[src/rtl/fetch_mem_arbiter.sv]
// Shares one tagged memory port between icache refills and dcache misses, routing responses by tag.
// Optional perf counters are built when MEM_ARB_PERF_EN is defined.
module fetch_mem_arbiter #(
  parameter int ADDR_W       = 32,
  parameter int DATA_W       = 64,
  parameter int TAG_W        = 4,
  parameter int STARVE_LIMIT = 8,
  parameter int IC_MAX_OUT   = 4
) (
  input  logic                             clock,
  input  logic                             reset,
  input  logic                             ic_req_valid_i,
  input  logic [ADDR_W-1:0]                ic_req_addr_i,
  output logic                             ic_req_accept_o,
  input  logic                             ic_flush_i,
  output logic                             ic_resp_valid_o,
  output logic [ADDR_W-1:0]                ic_resp_addr_o,
  output logic [DATA_W-1:0]                ic_resp_data_o,
  input  logic                             dc_req_valid_i,
  input  logic                             dc_req_store_i,
  input  logic [ADDR_W-1:0]                dc_req_addr_i,
  input  logic [DATA_W-1:0]                dc_req_data_i,
  output logic                             dc_req_accept_o,
  output logic                             dc_resp_valid_o,
  output logic [ADDR_W-1:0]                dc_resp_addr_o,
  output logic [DATA_W-1:0]                dc_resp_data_o,
  output logic [1:0]                       mem_cmd_o,
  output logic [ADDR_W-1:0]                mem_addr_o,
  output logic [DATA_W-1:0]                mem_data_o,
  input  logic [TAG_W-1:0]                 mem_tag_i,
  input  logic [TAG_W-1:0]                 mem_resp_tag_i,
  input  logic [DATA_W-1:0]                mem_resp_data_i,
  output logic [$clog2(IC_MAX_OUT+1)-1:0]  ic_outstanding_o
`ifdef MEM_ARB_PERF_EN
  ,
  output logic [31:0]                      perf_ic_grants_o,
  output logic [31:0]                      perf_dc_grants_o,
  output logic [31:0]                      perf_starve_overrides_o
`endif
);

  localparam int NTAGS = 1 << TAG_W;
  localparam int OUT_W = $clog2(IC_MAX_OUT + 1);
  localparam int CNT_W = $clog2(NTAGS + 1);
  localparam int SC_W  = $clog2(STARVE_LIMIT + 1);

  typedef enum logic [1:0] {
    CMD_NONE  = 2'b00,
    CMD_LOAD  = 2'b01,
    CMD_STORE = 2'b10
  } cmd_t;

  logic [NTAGS-1:0]  tab_valid_reg, tab_ic_reg, tab_drop_reg;
  logic [NTAGS-1:0]  tab_valid_next, tab_ic_next, tab_drop_next;
  logic [ADDR_W-1:0] tab_addr_reg [NTAGS];
  logic [SC_W-1:0]   starve_reg, starve_next;
  logic [OUT_W-1:0]  ic_out_reg, ic_out_next;

  logic ic_elig, starve_win, ic_grant, dc_grant, tag_ok;
  logic alloc, alloc_ic, resp_hit;

  assign ic_outstanding_o = ic_out_reg;

  always_comb begin
    ic_elig    = ic_req_valid_i && !ic_flush_i && (ic_out_reg < OUT_W'(IC_MAX_OUT));
    starve_win = ic_elig && (starve_reg == SC_W'(STARVE_LIMIT));
    ic_grant   = ic_elig && (starve_win || !dc_req_valid_i);
    dc_grant   = dc_req_valid_i && !ic_grant;
    tag_ok     = (mem_tag_i != '0);
    ic_req_accept_o = ic_grant && tag_ok;
    dc_req_accept_o = dc_grant && tag_ok;

    mem_cmd_o  = CMD_NONE;
    mem_addr_o = '0;
    mem_data_o = '0;
    if (ic_grant) begin
      mem_cmd_o  = CMD_LOAD;
      mem_addr_o = ic_req_addr_i;
    end else if (dc_grant) begin
      mem_cmd_o  = dc_req_store_i ? CMD_STORE : CMD_LOAD;
      mem_addr_o = dc_req_addr_i;
      mem_data_o = dc_req_data_i;
    end

    // Stores need a tag to be accepted but never expect a response.
    alloc    = ic_req_accept_o || (dc_req_accept_o && !dc_req_store_i);
    alloc_ic = ic_req_accept_o;

    starve_next = starve_reg;
    if (ic_req_accept_o || !ic_req_valid_i || ic_flush_i)
      starve_next = '0;
    else if (ic_elig && starve_reg != SC_W'(STARVE_LIMIT))
      starve_next = starve_reg + 1'b1;
  end

  // A response in a flush cycle is already stale for the icache.
  always_comb begin
    resp_hit        = (mem_resp_tag_i != '0) && tab_valid_reg[mem_resp_tag_i];
    ic_resp_valid_o = resp_hit && tab_ic_reg[mem_resp_tag_i]
                      && !tab_drop_reg[mem_resp_tag_i] && !ic_flush_i;
    dc_resp_valid_o = resp_hit && !tab_ic_reg[mem_resp_tag_i];
    ic_resp_addr_o  = tab_addr_reg[mem_resp_tag_i];
    dc_resp_addr_o  = tab_addr_reg[mem_resp_tag_i];
    ic_resp_data_o  = mem_resp_data_i;
    dc_resp_data_o  = mem_resp_data_i;
  end

  // Allocation takes precedence over a same-cycle free of the same tag.
  generate
    for (genvar gi = 0; gi < NTAGS; gi++) begin : g_entry
      logic alloc_hit, free_hit;
      assign alloc_hit = alloc && (mem_tag_i == TAG_W'(gi));
      assign free_hit  = resp_hit && (mem_resp_tag_i == TAG_W'(gi));
      assign tab_valid_next[gi] = alloc_hit || (tab_valid_reg[gi] && !free_hit);
      assign tab_ic_next[gi]    = alloc_hit ? alloc_ic : tab_ic_reg[gi];
      assign tab_drop_next[gi]  = !alloc_hit && (tab_drop_reg[gi]
                                  || (ic_flush_i && tab_valid_reg[gi] && tab_ic_reg[gi]));
    end
  endgenerate

  always_comb begin
    logic [CNT_W-1:0] cnt;
    cnt = '0;
    for (int i = 0; i < NTAGS; i++)
      cnt = cnt + CNT_W'(tab_valid_next[i] && tab_ic_next[i]);
    ic_out_next = cnt[OUT_W-1:0];
  end

  always_ff @(posedge clock or posedge reset) begin
    if (reset) begin
      tab_valid_reg <= '0;
      tab_ic_reg    <= '0;
      tab_drop_reg  <= '0;
      starve_reg    <= '0;
      ic_out_reg    <= '0;
    end else begin
      tab_valid_reg <= tab_valid_next;
      tab_ic_reg    <= tab_ic_next;
      tab_drop_reg  <= tab_drop_next;
      starve_reg    <= starve_next;
      ic_out_reg    <= ic_out_next;
    end
  end

  always_ff @(posedge clock) begin
    if (alloc)
      tab_addr_reg[mem_tag_i] <= mem_addr_o;
  end

`ifdef MEM_ARB_PERF_EN
  always_ff @(posedge clock or posedge reset) begin
    if (reset) begin
      perf_ic_grants_o        <= '0;
      perf_dc_grants_o        <= '0;
      perf_starve_overrides_o <= '0;
    end else begin
      if (ic_req_accept_o) perf_ic_grants_o <= perf_ic_grants_o + 32'd1;
      if (dc_req_accept_o) perf_dc_grants_o <= perf_dc_grants_o + 32'd1;
      if (starve_win && dc_req_valid_i)
        perf_starve_overrides_o <= perf_starve_overrides_o + 32'd1;
    end
  end
`endif

endmodule

[config.mk]
export PLATFORM = ihp-sg13g2
export DESIGN_NAME = fetch_mem_arbiter
export DESIGN_NICKNAME = d
export VERILOG_FILES = /design/src/rtl/fetch_mem_arbiter.sv
export SDC_FILE = /design/constraint.sdc
export NUM_CORES = 1
export LEC_CHECK = 0
export BUFFER_PORTS_ARGS = -buffer_cell sg13g2_buf_4
export CORE_MARGIN = 18
export CORE_UTILIZATION = 55
export DETAILED_ROUTE_END_ITERATION = 7
export HOLD_SLACK_MARGIN = 0.03
export PLACE_DENSITY_LB_ADDON = 0.12
export SETUP_SLACK_MARGIN = 0.3
export SLEW_MARGIN = 20
export SYNTH_ARGS = -nofsm -noshare
export SYNTH_HDL_FRONTEND = slang
export SYNTH_SLANG_ARGS = --single-unit
[constraint.sdc]
create_clock -name clock -period 3.6 [get_ports clock]
set_input_delay 0.36 -clock clock [delete_from_list [all_inputs] [get_ports clock]]
set_output_delay 0.36 -clock clock [all_outputs]
set_load 0.02 [all_outputs]
### Word-level counts from Yosys, hierarchy flattened

Memories as Yosys holds them, arrays and structs flattened.
Cells that the tools add are included.

* bits in registers: 55
* bits in writable memories: 512
* bits of input ports: 206
* output and inout port bits: 297
* word-level logic and storage cells: 295
* memories kept: 1

* add/subtract/negate cells: 16
* magnitude comparators: 2
* equality and inequality tests: 32
* mux-type cells: 33
* reductions and logical operators: 206

Memories
* tab_addr_reg: depth 16, bits a word 32, read ports 1, clocked after Yosys merged registers in 0, wr ports 1, line 55 `logic [ADDR_W-1:0] tab_addr_reg [NTAGS];`

Operators with widths (number)
* 64-bit 2-to-1 mux: 2
* 1-bit logical AND: 126
* 4-bit == test, second input constant: 17
* 32-bit 2-to-1 mux: 2
* 3-bit by 1-bit adder with 3-bit output: 13
* 1-bit logical NOT: 39
* 1-bit logical OR: 36
* 4-bit by 3-bit == test with 1-bit output, second input constant: 8
* 1-bit 2-to-1 mux: 21
* 4-bit by 2-bit == test with 1-bit output, second input constant: 4
* 1-bit binary-select mux with 4-bit select: 3
* 4-bit by 1-bit == test with 1-bit output, second input constant: 2
* 4-bit logical NOT: 2
* 4-bit 2-to-1 mux: 2
* 4-bit nonzero test: 2
* 2-bit 2-to-1 mux: 3
* 4-bit by 5-bit less-than comparator with 1-bit output, second input constant: 1
* 4-bit by 1-bit adder with 4-bit output, second input constant: 1
* 4-bit inequality test, second input constant: 1
* 2-bit by 1-bit adder with 3-bit output: 1
* 3-bit less-than comparator, second input constant: 1
* 1-bit by 1-bit adder with 2-bit output: 1
* 2-bit nonzero test: 1

### Depth between registers and ports, before layout

Gate-level depths: netlist of the first run.

* depth after elaboration: 29
* depth in mapped cells: 19
* depth with buffers taken out: 14

### Worst setup path after synthesis of the first run

Ideal clock, no wire load.

* path type: input-to-reg
* start point: input port ic_flush_i
* end point: register ic_out_reg[2], in the netlist ic_outstanding_o[2]
* library setup time: 127 ps
* arrival: 2287 ps
* data required time: 3473 ps
* setup slack: 1186 ps
* stages: 17
* path buffers: 4
* path through: buf_8 -> nand2b_2 -> o21ai_1 -> buf_4 -> nand4_1 -> buf_4 -> mux2_1 -> xor2_1 -> nand3_1 -> a221oi_1 -> or3_1 -> buf_8 -> nand2_1 -> xnor2_1 -> a21oi_1 -> nor3_2 -> xnor2_1

* word-level cells in the longest chain between the ends: 29
* elaborated cells between the ends (all ways): 91
* classes of those cells: 15 x add/sub; 16 x mux; 60 x reduce/logical

RTL lines
* start, declared: line 15 `input logic ic_flush_i,`
* 1-bit logical NOT (*): line 65 `ic_elig = ic_req_valid_i && !ic_flush_i && (ic_out_reg < OUT_W'(IC_MAX_OUT));`
* 1-bit logical AND (*) (2 in series): line 65
* 1-bit logical AND: line 66 `starve_win = ic_elig && (starve_reg == SC_W'(STARVE_LIMIT));`
* 1-bit logical OR: line 67 `ic_grant = ic_elig && (starve_win || !dc_req_valid_i);`
* 1-bit logical AND (*): line 67
* 1-bit logical NOT: line 68 `dc_grant = dc_req_valid_i && !ic_grant;`
* 1-bit logical AND: line 68
* 1-bit logical AND: line 71 `dc_req_accept_o = dc_grant && tag_ok;`
* (+2 left out)
* 1-bit logical AND: line 112 `assign alloc_hit = alloc && (mem_tag_i == TAG_W'(gi));`
* 1-bit 2-to-1 mux / 1-bit logical OR (equally long branches): line 115, 114
* 1-bit logical AND: line 125 `cnt = cnt + CNT_W'(tab_valid_next[i] && tab_ic_next[i]);`
* 1-bit by 1-bit adder with 2-bit output: line 125
* 2-bit by 1-bit adder with 3-bit output: line 125
* 3-bit by 1-bit adder with 3-bit output (12 in series): line 125
* 3-bit by 1-bit adder with 3-bit output (*): line 125
* net ic_out_next[2]: line 57 `logic [OUT_W-1:0] ic_out_reg, ic_out_next;`
* end signal, assigned: line 141 `ic_out_reg <= ic_out_next;`
* end, declared: line 57

The timed path passes the listed nets; every way through them passes the cells marked *.
A chain may end at the register's enable or synchronous reset.

### Worst setup path after layout of the first run

* start point: input port mem_resp_tag_i[1]
* end point: output port ic_resp_addr_o[20]

* word-level cells in the longest chain between the ends: 1

RTL lines
* start, declared: line 31 `input logic [TAG_W-1:0] mem_resp_tag_i,`
* memory read 16 x 32 bit
* end, declared: line 17 `output logic [ADDR_W-1:0] ic_resp_addr_o,`

Every way passes these cells.

==> results.sh, run 1 <==
export IMPL_synth_ff_type="dfrbpq_1"
export IMPL_reg2reg_to="ic_outstanding_o[2]"
export IMPL_synth_comb_area_leader="simple AND/OR/NAND/NOR gates"
export IMPL_synthesis_area_sq_um=49300
export IMPL_fin_crit_sh_pct=81.2
export IMPL_synth_distinct_cells=42
export IMPL_initial_core_util_pct=55.9
export IMPL_yosys_area_top_type="dfrbpq_1"
export IMPL_n_tap_cell=0
export IMPL_seq_area_frac_synth_pct=52.9
export IMPL_yosysTopAreaCellShare_pct=52.9
export IMPL_post_route_drc_count=0
export IMPL_synth_mux_area_share_pct=12.4
export IMPL_synth_commonest_cells="dfrbpq_1 (532), nand2_1 (521), o21ai_1 (482), buf_1 (410), mux4_1 (140)"
export IMPL_seq_area_sq_um=26100
export IMPL_layout_setup_ws_ns=0.675
export IMPL_io_buffers=310
export IMPL_hold_slack_ns=0.280
export IMPL_nets=3703
export IMPL_crit_fanout=8
export IMPL_r2r_start="starve_reg[3]"
export IMPL_vias_per_cell=5.99
export IMPL_p_total_mw=17.6
export IMPL_synth_xor_area_share_pct=0.619
export IMPL_setup_tns_final_ns=0
export IMPL_clock_sinks=532
export IMPL_grt_pass1_wl_mm=158
export IMPL_wirelength_mm=103
export IMPL_multi_input_comb_area_sq_um=19100
export IMPL_worst_ir_drop_vdd_mv=10.3
export IMPL_yosys_top_cells_area="dfrbpq_1 (53%), mux4_1 (11%), o21ai_1 (8.9%)"
export IMPL_dpl_hpwl_mm=81.8
export IMPL_htreeDepth=4
export IMPL_final_setup_viol_count=0
export IMPL_clockBufferDepth=3
export IMPL_crit_type="in2out"
export IMPL_yosys_warnings=2
export IMPL_nFillCells=4039
export IMPL_wl_per_cell_microns=29.3
export IMPL_grt_max_degree=17
export IMPL_root_buffer="buf_16"
export IMPL_diodes=0
export IMPL_drive_above_1_share_pct=12.7
export IMPL_startpoint_type="input pin"
export IMPL_status="finished, violations left"
export IMPL_hold_violations=0
export IMPL_hp_start="tab_addr_reg[13][17]"
export IMPL_maxSlewHeadroom_pct=78.0
export IMPL_synthSimpleGateAreaFrac_pct=13.5
export IMPL_report_final_slew_viol_count=0
export IMPL_cts_resized=0
export IMPL_antenna_found_initial=0
export IMPL_largest_reg_flops=480
export IMPL_grt_ovfl_total=0
export IMPL_syn_area_per_cell_sq_um=18.0
export IMPL_place_ws_ns=0.690
export IMPL_busiest_layer="Metal2"
export IMPL_cts_hold_buffers_added=0
export IMPL_rows=78
export IMPL_globalRoutemetal4Util_pct=0.271
export IMPL_metal2_usage_pct=28.4
export IMPL_fanout_violations=1
export IMPL_period_needed_ns=2.92
export IMPL_violations="max-fanout violations"
export IMPL_max_freq_ghz=0.342
export IMPL_syn_inst=2733
export IMPL_design_area_sq_um=60500
export IMPL_ios=503
export IMPL_p_leak_nw=2170
export IMPL_finClkSkew_ns=0.00523
export IMPL_die_height_microns=335
export IMPL_min_to="tab_addr_reg[13][17]"
export IMPL_synth_seq_cells=532
export IMPL_grt_usage_pct=11.7
export IMPL_vias=21000
export IMPL_worstPathRequired_ns=3.24
export IMPL_drt_antenna_violating_nets=0
export IMPL_die_area_sq_um=112000
export IMPL_tightest_slew_ns=0.551
export IMPL_layout_area_overhead_vs_synth_pct=22.8
export IMPL_r2r_slack_ns=0.83
export IMPL_cts_post_setup_buffers_inserted=0
export IMPL_synth_compound_area_share_pct=12.2
export IMPL_reg2regPathDepth=14
export IMPL_use_metal3_pct=19.1
export IMPL_numCtsBuffers=84
export IMPL_rsz0062_at_grt="false"
export IMPL_setup_worst_path_start="mem_resp_tag_i[1]"
export IMPL_fp_coreArea_sq_um=88200
export IMPL_first_pass_iters=6
export IMPL_clock_latency_ns=0.32
export IMPL_power_density_nw_per_um2=291
export IMPL_crit_arrival_ns=2.56
export IMPL_gp_congestion=0.589
export IMPL_yosysMostFrequentCell="dfrbpq_1"
export IMPL_clk_pin_slew_ns=0.02
export IMPL_placed_area_sq_um=56100
export IMPL_drv_cap=0
export IMPL_hold_path_class="reg2reg"
export IMPL_drtIter0Drc=1146
export IMPL_hold_depth=2
export IMPL_crit_path_end_kind="output port"
export IMPL_die_x_microns=335
export IMPL_grt_pass1_vias=21800
export IMPL_cts_tree="built"
==> cells by family after synthesis <==
| kind of cell | after synthesis |
|---|---|
| flip-flops | 532 |
| XOR/XNOR | 21 |
| other | 1 |
| AND/OR/NAND/NOR | 816 |
| multiplexers | 183 |
| buffers and inverters | 540 |
| AO/OA/AOI/OAI | 640 |
==> worst max-delay path by stage <==
stage,depth (start not counted),end
global route,11,ic_resp_addr_o[16]
finish,11,ic_resp_addr_o[20]
floorplan,17,ic_outstanding_o[2]
CTS,11,ic_resp_addr_o[20]
global placement,11,dc_resp_addr_o[20]
detailed placement,11,ic_resp_addr_o[20]
==> per-stage QoR <==
stage	util (%)	std cells
after floorplan	-	3212
after global placement	63.6	3411
after detailed placement	63.6	3411
after CTS	68.7	3509
after global routing	68.7	3509
final	68.7	3509
==> worst max-delay path, cell delays in order <==
cell and delay (ns):
buf_4 0.08, buf_1 0.20, buf_1 0.25, buf_2 0.21, buf_2 0.19, buf_1 0.19
buf_1 0.27, buf_1 0.27, mux4_1 0.19, mux4_1 0.24, buf_4 0.11
==> routing by layer <==
layer,wire [microns],vias up
Metal4,3100,11
Metal1,-,10800
Metal5,96,-
Metal2,53700,9760
Metal3,46000,462
==> placed cells by master, fill, tap and decap left out, drive strengths merged <==
cell type and instances:
nor2 66, a22oi 46, xnor2 16, nand3b 5
inv 92, a221oi 6, nand2b 22, nand4 11
a21oi 93, or4 1, and2 79, nor4 11
mux2 43, or2 5, tiehi 480, dfrbpq 532
nand3 27, or3 4, and4 4, mux4 140
xor2 5, nor3 8, o21ai 482, nor2b 11
buf 745, and3 39, nand2 523, a21o 13
==> power breakdown <==
group          total [mW]  internal, mW  switching, mW
clock network        5.76          3.91           1.85
logic                2.01         0.989           1.02
registers            9.85          9.46          0.395
==> final cells by class <==
| type | instances | share of cell area [%] |
|---|---|---|
| tie cells | 480 | 5.76 |
| clock buffers | 97 | 7.27 |
| clock inverters | 1 | 0.0180 |
| multi-input cells | 1660 | 31.5 |
| repair buffers | 648 | 11.5 |
| inverters | 91 | 0.830 |
| flip-flops and latches | 532 | 43.1 |
Note: power is estimated with default switching activity, not from simulation.
==> run 2, diff against run 1 <==
CORE_UTILIZATION = 51   (was 55)
clock period = 2.6 ns   (was 3.6 ns; I/O delays follow)
==> results.sh, run 2 (synthesis results as in run 1) <==
export IMPL_status="finished, violations left"
export IMPL_violations="max-fanout violations"
export IMPL_grt_ovfl_total=0
export IMPL_p_int_mw=19.9
export IMPL_clock_latency_ns=0.34
export IMPL_clockBufferDepth=3
export IMPL_crit_path_end_kind="register"
export IMPL_n_tap_cell=0
export IMPL_report_final_slew_viol_count=0
export IMPL_fanout_violations=1
export IMPL_largest_reg_flops=480
export IMPL_cp_slowest_stage_delay_ns=0.21
export IMPL_cts_hold_buffers_added=0
export IMPL_drv_cap=0
export IMPL_diodes=0
export IMPL_clock_sinks=532
export IMPL_vias_per_cell=6.00
export IMPL_worstPathRequired_ns=2.81
export IMPL_instances_no_fill=3610
export IMPL_clk_pin_slew_ns=0.03
export IMPL_tightest_slew_ns=0.493
export IMPL_hold_slack_ns=0.194
export IMPL_initial_core_util_pct=51.8
export IMPL_die_height_microns=347
export IMPL_final_cell_mix="dfrbpq_1 (529), nand2_1 (519), o21ai_1 (482)"
export IMPL_grt_pass1_wl_mm=163
export IMPL_wirelength_mm=108
export IMPL_wl_per_cell_microns=30.0
export IMPL_grt_max_degree=17
export IMPL_max_freq_ghz=0.420
export IMPL_hold_depth=4
export IMPL_finClkSkew_ns=0.0124
export IMPL_crit_fanout=5
export IMPL_die_x_microns=347
export IMPL_worst_path_buf_inv=3
export IMPL_die_area_sq_um=120000
export IMPL_path_cells="nor2b_2, a21o_2, buf_1, buf_1, nand4_1, buf_1, a22oi_1, o21ai_1, a22oi_1, nand3b_1, nor4_1, or3_1, a221oi_1, nand3_1, a22oi_1, xnor2_1"
export IMPL_rows=81
export IMPL_hold_path_class="in2reg"
export IMPL_fp_coreArea_sq_um=95100
export IMPL_nFillCells=4546
export IMPL_p_total_mw=24.5
export IMPL_dpl_hpwl_mm=84.6
export IMPL_pwr_share_clk_pct=32.6
export IMPL_seqPwrFrac_pct=55.7
export IMPL_design_area_sq_um=61700
export IMPL_layout_area_overhead_vs_synth_pct=25.1
export IMPL_root_buffer="buf_16"
export IMPL_fin_crit_sh_pct=91.5
export IMPL_io_buffers=310
export IMPL_grt_usage_pct=11.4
export IMPL_antenna_found_initial=0
export IMPL_maxSlewHeadroom_pct=80.3
export IMPL_placed_area_sq_um=56400
export IMPL_place_inst=3452
export IMPL_reg2regPathDepth=16
export IMPL_final_util_pct=64.9
export IMPL_ios=503
export IMPL_cts_tree="built"
export IMPL_drtIter0Drc=970
export IMPL_power_density_nw_per_um2=397
export IMPL_p_leak_nw=2530
export IMPL_htreeDepth=4
export IMPL_period_needed_ns=2.38
export IMPL_post_route_drc_count=0
export IMPL_first_pass_iters=5
export IMPL_worst_ir_drop_vdd_mv=18.8
export IMPL_final_common_cell="dfrbpq_1"
export IMPL_grt_pass1_vias=22100
export IMPL_switching_power_mw=4.57
export IMPL_crit_arrival_ns=2.59
export IMPL_combPwrFrac_pct=11.7
export IMPL_crit_slowest_cell="a22oi_1"
export IMPL_gp_congestion=0.583
export IMPL_crit_cells=16
export IMPL_vias=21600
export IMPL_crit_type="reg2reg"
export IMPL_hold_violations=0
export IMPL_switching_share_pct=18.7
export IMPL_drt_antenna_violating_nets=0
export IMPL_drive_above_1_share_pct=15.2
export IMPL_path_delay_family="compound AO/OA/AOI/OAI gates"
export IMPL_numCtsBuffers=84
export IMPL_startpoint_type="register"
export IMPL_nets=3804
export IMPL_final_setup_viol_count=0
export IMPL_rsz0062_at_grt="true"
-- run 2: cell count changes in the layout (fill, tap and decap cells not counted), moves of 3 or more --
cell / change
buf_4: +16
buf_1: +30
nor4_1: -3
nor4_2: +3
a21o_2: +3
dfrbpq_1: -3
a21o_1: -3
a21oi_2: +18
buf_2: +53
a21oi_1: -18
dfrbpq_2: +3
-- run 2: layout make-up --
| class | count | area (sq um) | area share, % |
|---|---|---|---|
| Clock buffer | 97 | 4400 | 7.13 |
| Clock inverter | 1 | 10.9 | 0.0177 |
| Inverter | 91 | 503 | 0.815 |
| Multi-Input combinational cell | 1660 | 19300 | 31.2 |
| Sequential cell | 532 | 26100 | 42.3 |
| Tie cell | 480 | 3480 | 5.65 |
| Timing Repair Buffer | 749 | 7960 | 12.9 |
-- run 2: worst paths after layout --
path                       slack [ns]          startpoint                   to
hold / removal                   0.19          ic_flush_i        starve_reg[0]
setup / recovery                 0.22       starve_reg[3]  ic_outstanding_o[2]
max in group asynchronous        1.53               reset     tab_valid_reg[3]
hold reg to reg                  0.28  tab_addr_reg[9][4]   tab_addr_reg[9][4]
setup reg to reg                 0.22       starve_reg[3]  ic_outstanding_o[2]
min in group asynchronous        0.23               reset  ic_outstanding_o[1]
-- run 2: what timing repair did --
| action | in CTS | in global routing |
|---|---|---|
| endpoints found under the setup margin | 243 | 137 |
| gates cloned | 0 | 0 |
| setup buffers | 29 | 31 |
| resized for setup | 52 | 51 |
| pin swaps | 16 | 27 |
-- run 2: stage by stage --
| step | setup WS [ns] | setup TNS [ns] |
|---|---|---|
| floorplan | 0.302 | 0 |
| global placement | 0.0247 | 0 |
| detailed placement | -0.136 | -0.136 |
| CTS | 0.300 | 0 |
| global route | 0.111 | 0 |
| finish | 0.221 | 0 |
-- run 2: worst min-delay path: cells and delay by family --
family          cells  cell delay, ns
buf+inv             1            0.08
compound gates      1            0.04
simple gates        2            0.11
-- run 2: metal layers --
metal	up-vias	GRT usage, %	wire length [microns]
Metal1	11000	-	-
Metal2	10100	28.1	57800
Metal3	506	18.2	47300
Metal4	0	0.234	3050
Metal5	-	0	0
-- run 2: power groups by stage --
stage               Sequential, mW  Combinational, mW  Clock [mW]
floorplan                     13.5               2.01           0
global placement              13.7               2.70           0
detailed placement            13.7               2.79           0
CTS                           13.6               2.84        8.04
global route                  13.7               3.15        8.33
finish                        13.6               2.86        7.99
==> run 3, diff against run 2 <==
CORE_MARGIN = unset   (was 18)
MAX_ROUTING_LAYER = Metal4   (was unset)
==> results.sh, run 3 (synthesis results as in run 1) <==
export IMPL_grt_max_degree=17
export IMPL_max_freq_ghz=0.428
export IMPL_final_util_pct=64.7
export IMPL_grt_ovfl_total=0
export IMPL_setup_worst_path_start="starve_reg[3]"
export IMPL_grt_usage_pct=15.5
export IMPL_gp_congestion=0.712
export IMPL_crit_path_end_kind="register"
export IMPL_die_area_sq_um=120000
export IMPL_root_buffer="buf_16"
export IMPL_period_needed_ns=2.34
export IMPL_io_buffers=310
export IMPL_grt_pass1_wl_mm=161
export IMPL_reg2regPathDepth=14
export IMPL_cts_hold_buffers_added=0
export IMPL_worstPathRequired_ns=2.81
export IMPL_ios=503
export IMPL_diodes=0
export IMPL_hold_path_class="in2reg"
export IMPL_fp_coreArea_sq_um=95100
export IMPL_dpl_hpwl_mm=83.0
export IMPL_worstSetupEndpoint="ic_outstanding_o[2]"
export IMPL_nets=3784
export IMPL_die_x_microns=346
export IMPL_die_height_microns=346
export IMPL_status="finished, violations left"
export IMPL_grt_pass1_vias=22400
export IMPL_tightest_slew_ns=0.470
export IMPL_crit_fanout=5
export IMPL_clk_pin_slew_ns=0.03
export IMPL_r2r_start="starve_reg[3]"
export IMPL_clock_sinks=532
export IMPL_r2r_slack_ns=0.26
export IMPL_drt_antenna_violating_nets=0
export IMPL_hold_slack_ns=0.154
export IMPL_vias_per_cell=5.93
export IMPL_place_inst=3444
export IMPL_clockBufferDepth=3
export IMPL_crit_slowest_cell="nor4_1"
export IMPL_final_common_cell="dfrbpq_1"
export IMPL_p_total_mw=24.5
export IMPL_numCtsBuffers=84
export IMPL_drive_above_1_share_pct=15.0
export IMPL_final_setup_viol_count=0
export IMPL_drtIter0Drc=1048
export IMPL_layout_area_overhead_vs_synth_pct=24.9
export IMPL_p_leak_nw=2540
export IMPL_finClkSkew_ns=0.0105
export IMPL_hold_violations=0
export IMPL_fin_crit_sh_pct=89.8
export IMPL_wl_per_cell_microns=29.1
export IMPL_initial_core_util_pct=51.8
export IMPL_vias=21300
export IMPL_rows=81
export IMPL_antenna_found_initial=0
export IMPL_cts_tree="built"
export IMPL_htreeDepth=4
export IMPL_final_cell_mix="dfrbpq_1 (530), nand2_1 (521), o21ai_1 (482)"
export IMPL_path_cells="nor2b_2, buf_2, a21oi_1, nor4_1, a21o_1, or3_1, a21o_1, a21oi_2, o21ai_1, a21oi_2, a221oi_1, nand3_1, a22oi_1, xnor2_1"
export IMPL_largest_reg_flops=480
export IMPL_first_pass_iters=5
export IMPL_cp_slowest_stage_delay_ns=0.25
export IMPL_reg2reg_to="ic_outstanding_o[2]"
export IMPL_power_density_nw_per_um2=397
export IMPL_n_tap_cell=0
export IMPL_maxSlewHeadroom_pct=81.2
export IMPL_crit_type="reg2reg"
export IMPL_drv_cap=0
export IMPL_violations="max-fanout violations"
export IMPL_setup_tns_final_ns=0
export IMPL_fanout_violations=1
export IMPL_instances_no_fill=3590
export IMPL_worst_ir_drop_vdd_mv=19.4
export IMPL_rsz0062_at_grt="true"
export IMPL_startpoint_type="register"
export IMPL_clock_latency_ns=0.33
export IMPL_post_route_drc_count=0
export IMPL_report_final_slew_viol_count=0
export IMPL_crit_arrival_ns=2.54
export IMPL_wirelength_mm=105
-- run 3: cell count changes in the layout (fill, tap and decap cells not counted), sizes merged --
cell / before / now
buf: 846 / 826
-- run 3: stage by stage --
step,area [sq um],worst slack [ns]
final,61500,0.264
after global routing,61500,0.133
after CTS,61300,0.301
after detailed placement,56500,-0.0812
after global placement,56500,-0.00712
after floorplan,52800,0.302
-- run 3: worst min path at each step --
stage	from	endpoint	slack, ns	cells after the start
after floorplan	tab_drop_reg[10]	tab_drop_reg[10]	0.26	2
after global placement	tab_addr_reg[7][0]	tab_addr_reg[7][0]	0.27	2
after detailed placement	tab_addr_reg[1][21]	tab_addr_reg[1][21]	0.28	2
after CTS	ic_flush_i	tab_drop_reg[9]	0.1	3
after global routing	ic_flush_i	tab_drop_reg[9]	0.13	3
final	ic_flush_i	tab_drop_reg[9]	0.15	3
-- run 3: where the power goes --
part / internal, mW / switching, mW
Clock: 5.41 / 2.58
Combinational: 1.41 / 1.45
Sequential: 13.1 / 0.515
-- run 3: metal layers --
metal / track usage [%] / wire, microns
Metal2: 27.2 / 55100
Metal3: 18.4 / 47000
Metal4: 0.137 / 2480
Metal5: - / 0
-- run 3: layout make-up --
cell class                      instances  area (sq um)
Inverter                               91           503
Clock buffer                           97          4400
Clock inverter                          1          10.9
Timing Repair Buffer                  729          7810
Tie cell                              480          3480
Sequential cell                       532         26100
Fill cell                            4574         33500
Multi-Input combinational cell       1660         19300
-- run 3: repair_timing --
action	CTS	global route
setup endpoints to repair	110	89
resized for setup	47	24
gates cloned	0	0
setup buffers	23	25
pin swaps	21	13
-- run 3: critical path, delay by kind of cell (launching register included) --
family	cells	cell delay, ns
buffers and inverters	1	0.10
xor gates and xnor gates	1	0.11
and+or+nand+nor	4	0.65
AOI/OAI and AO/OA	8	1.18
DFF	1	0.19
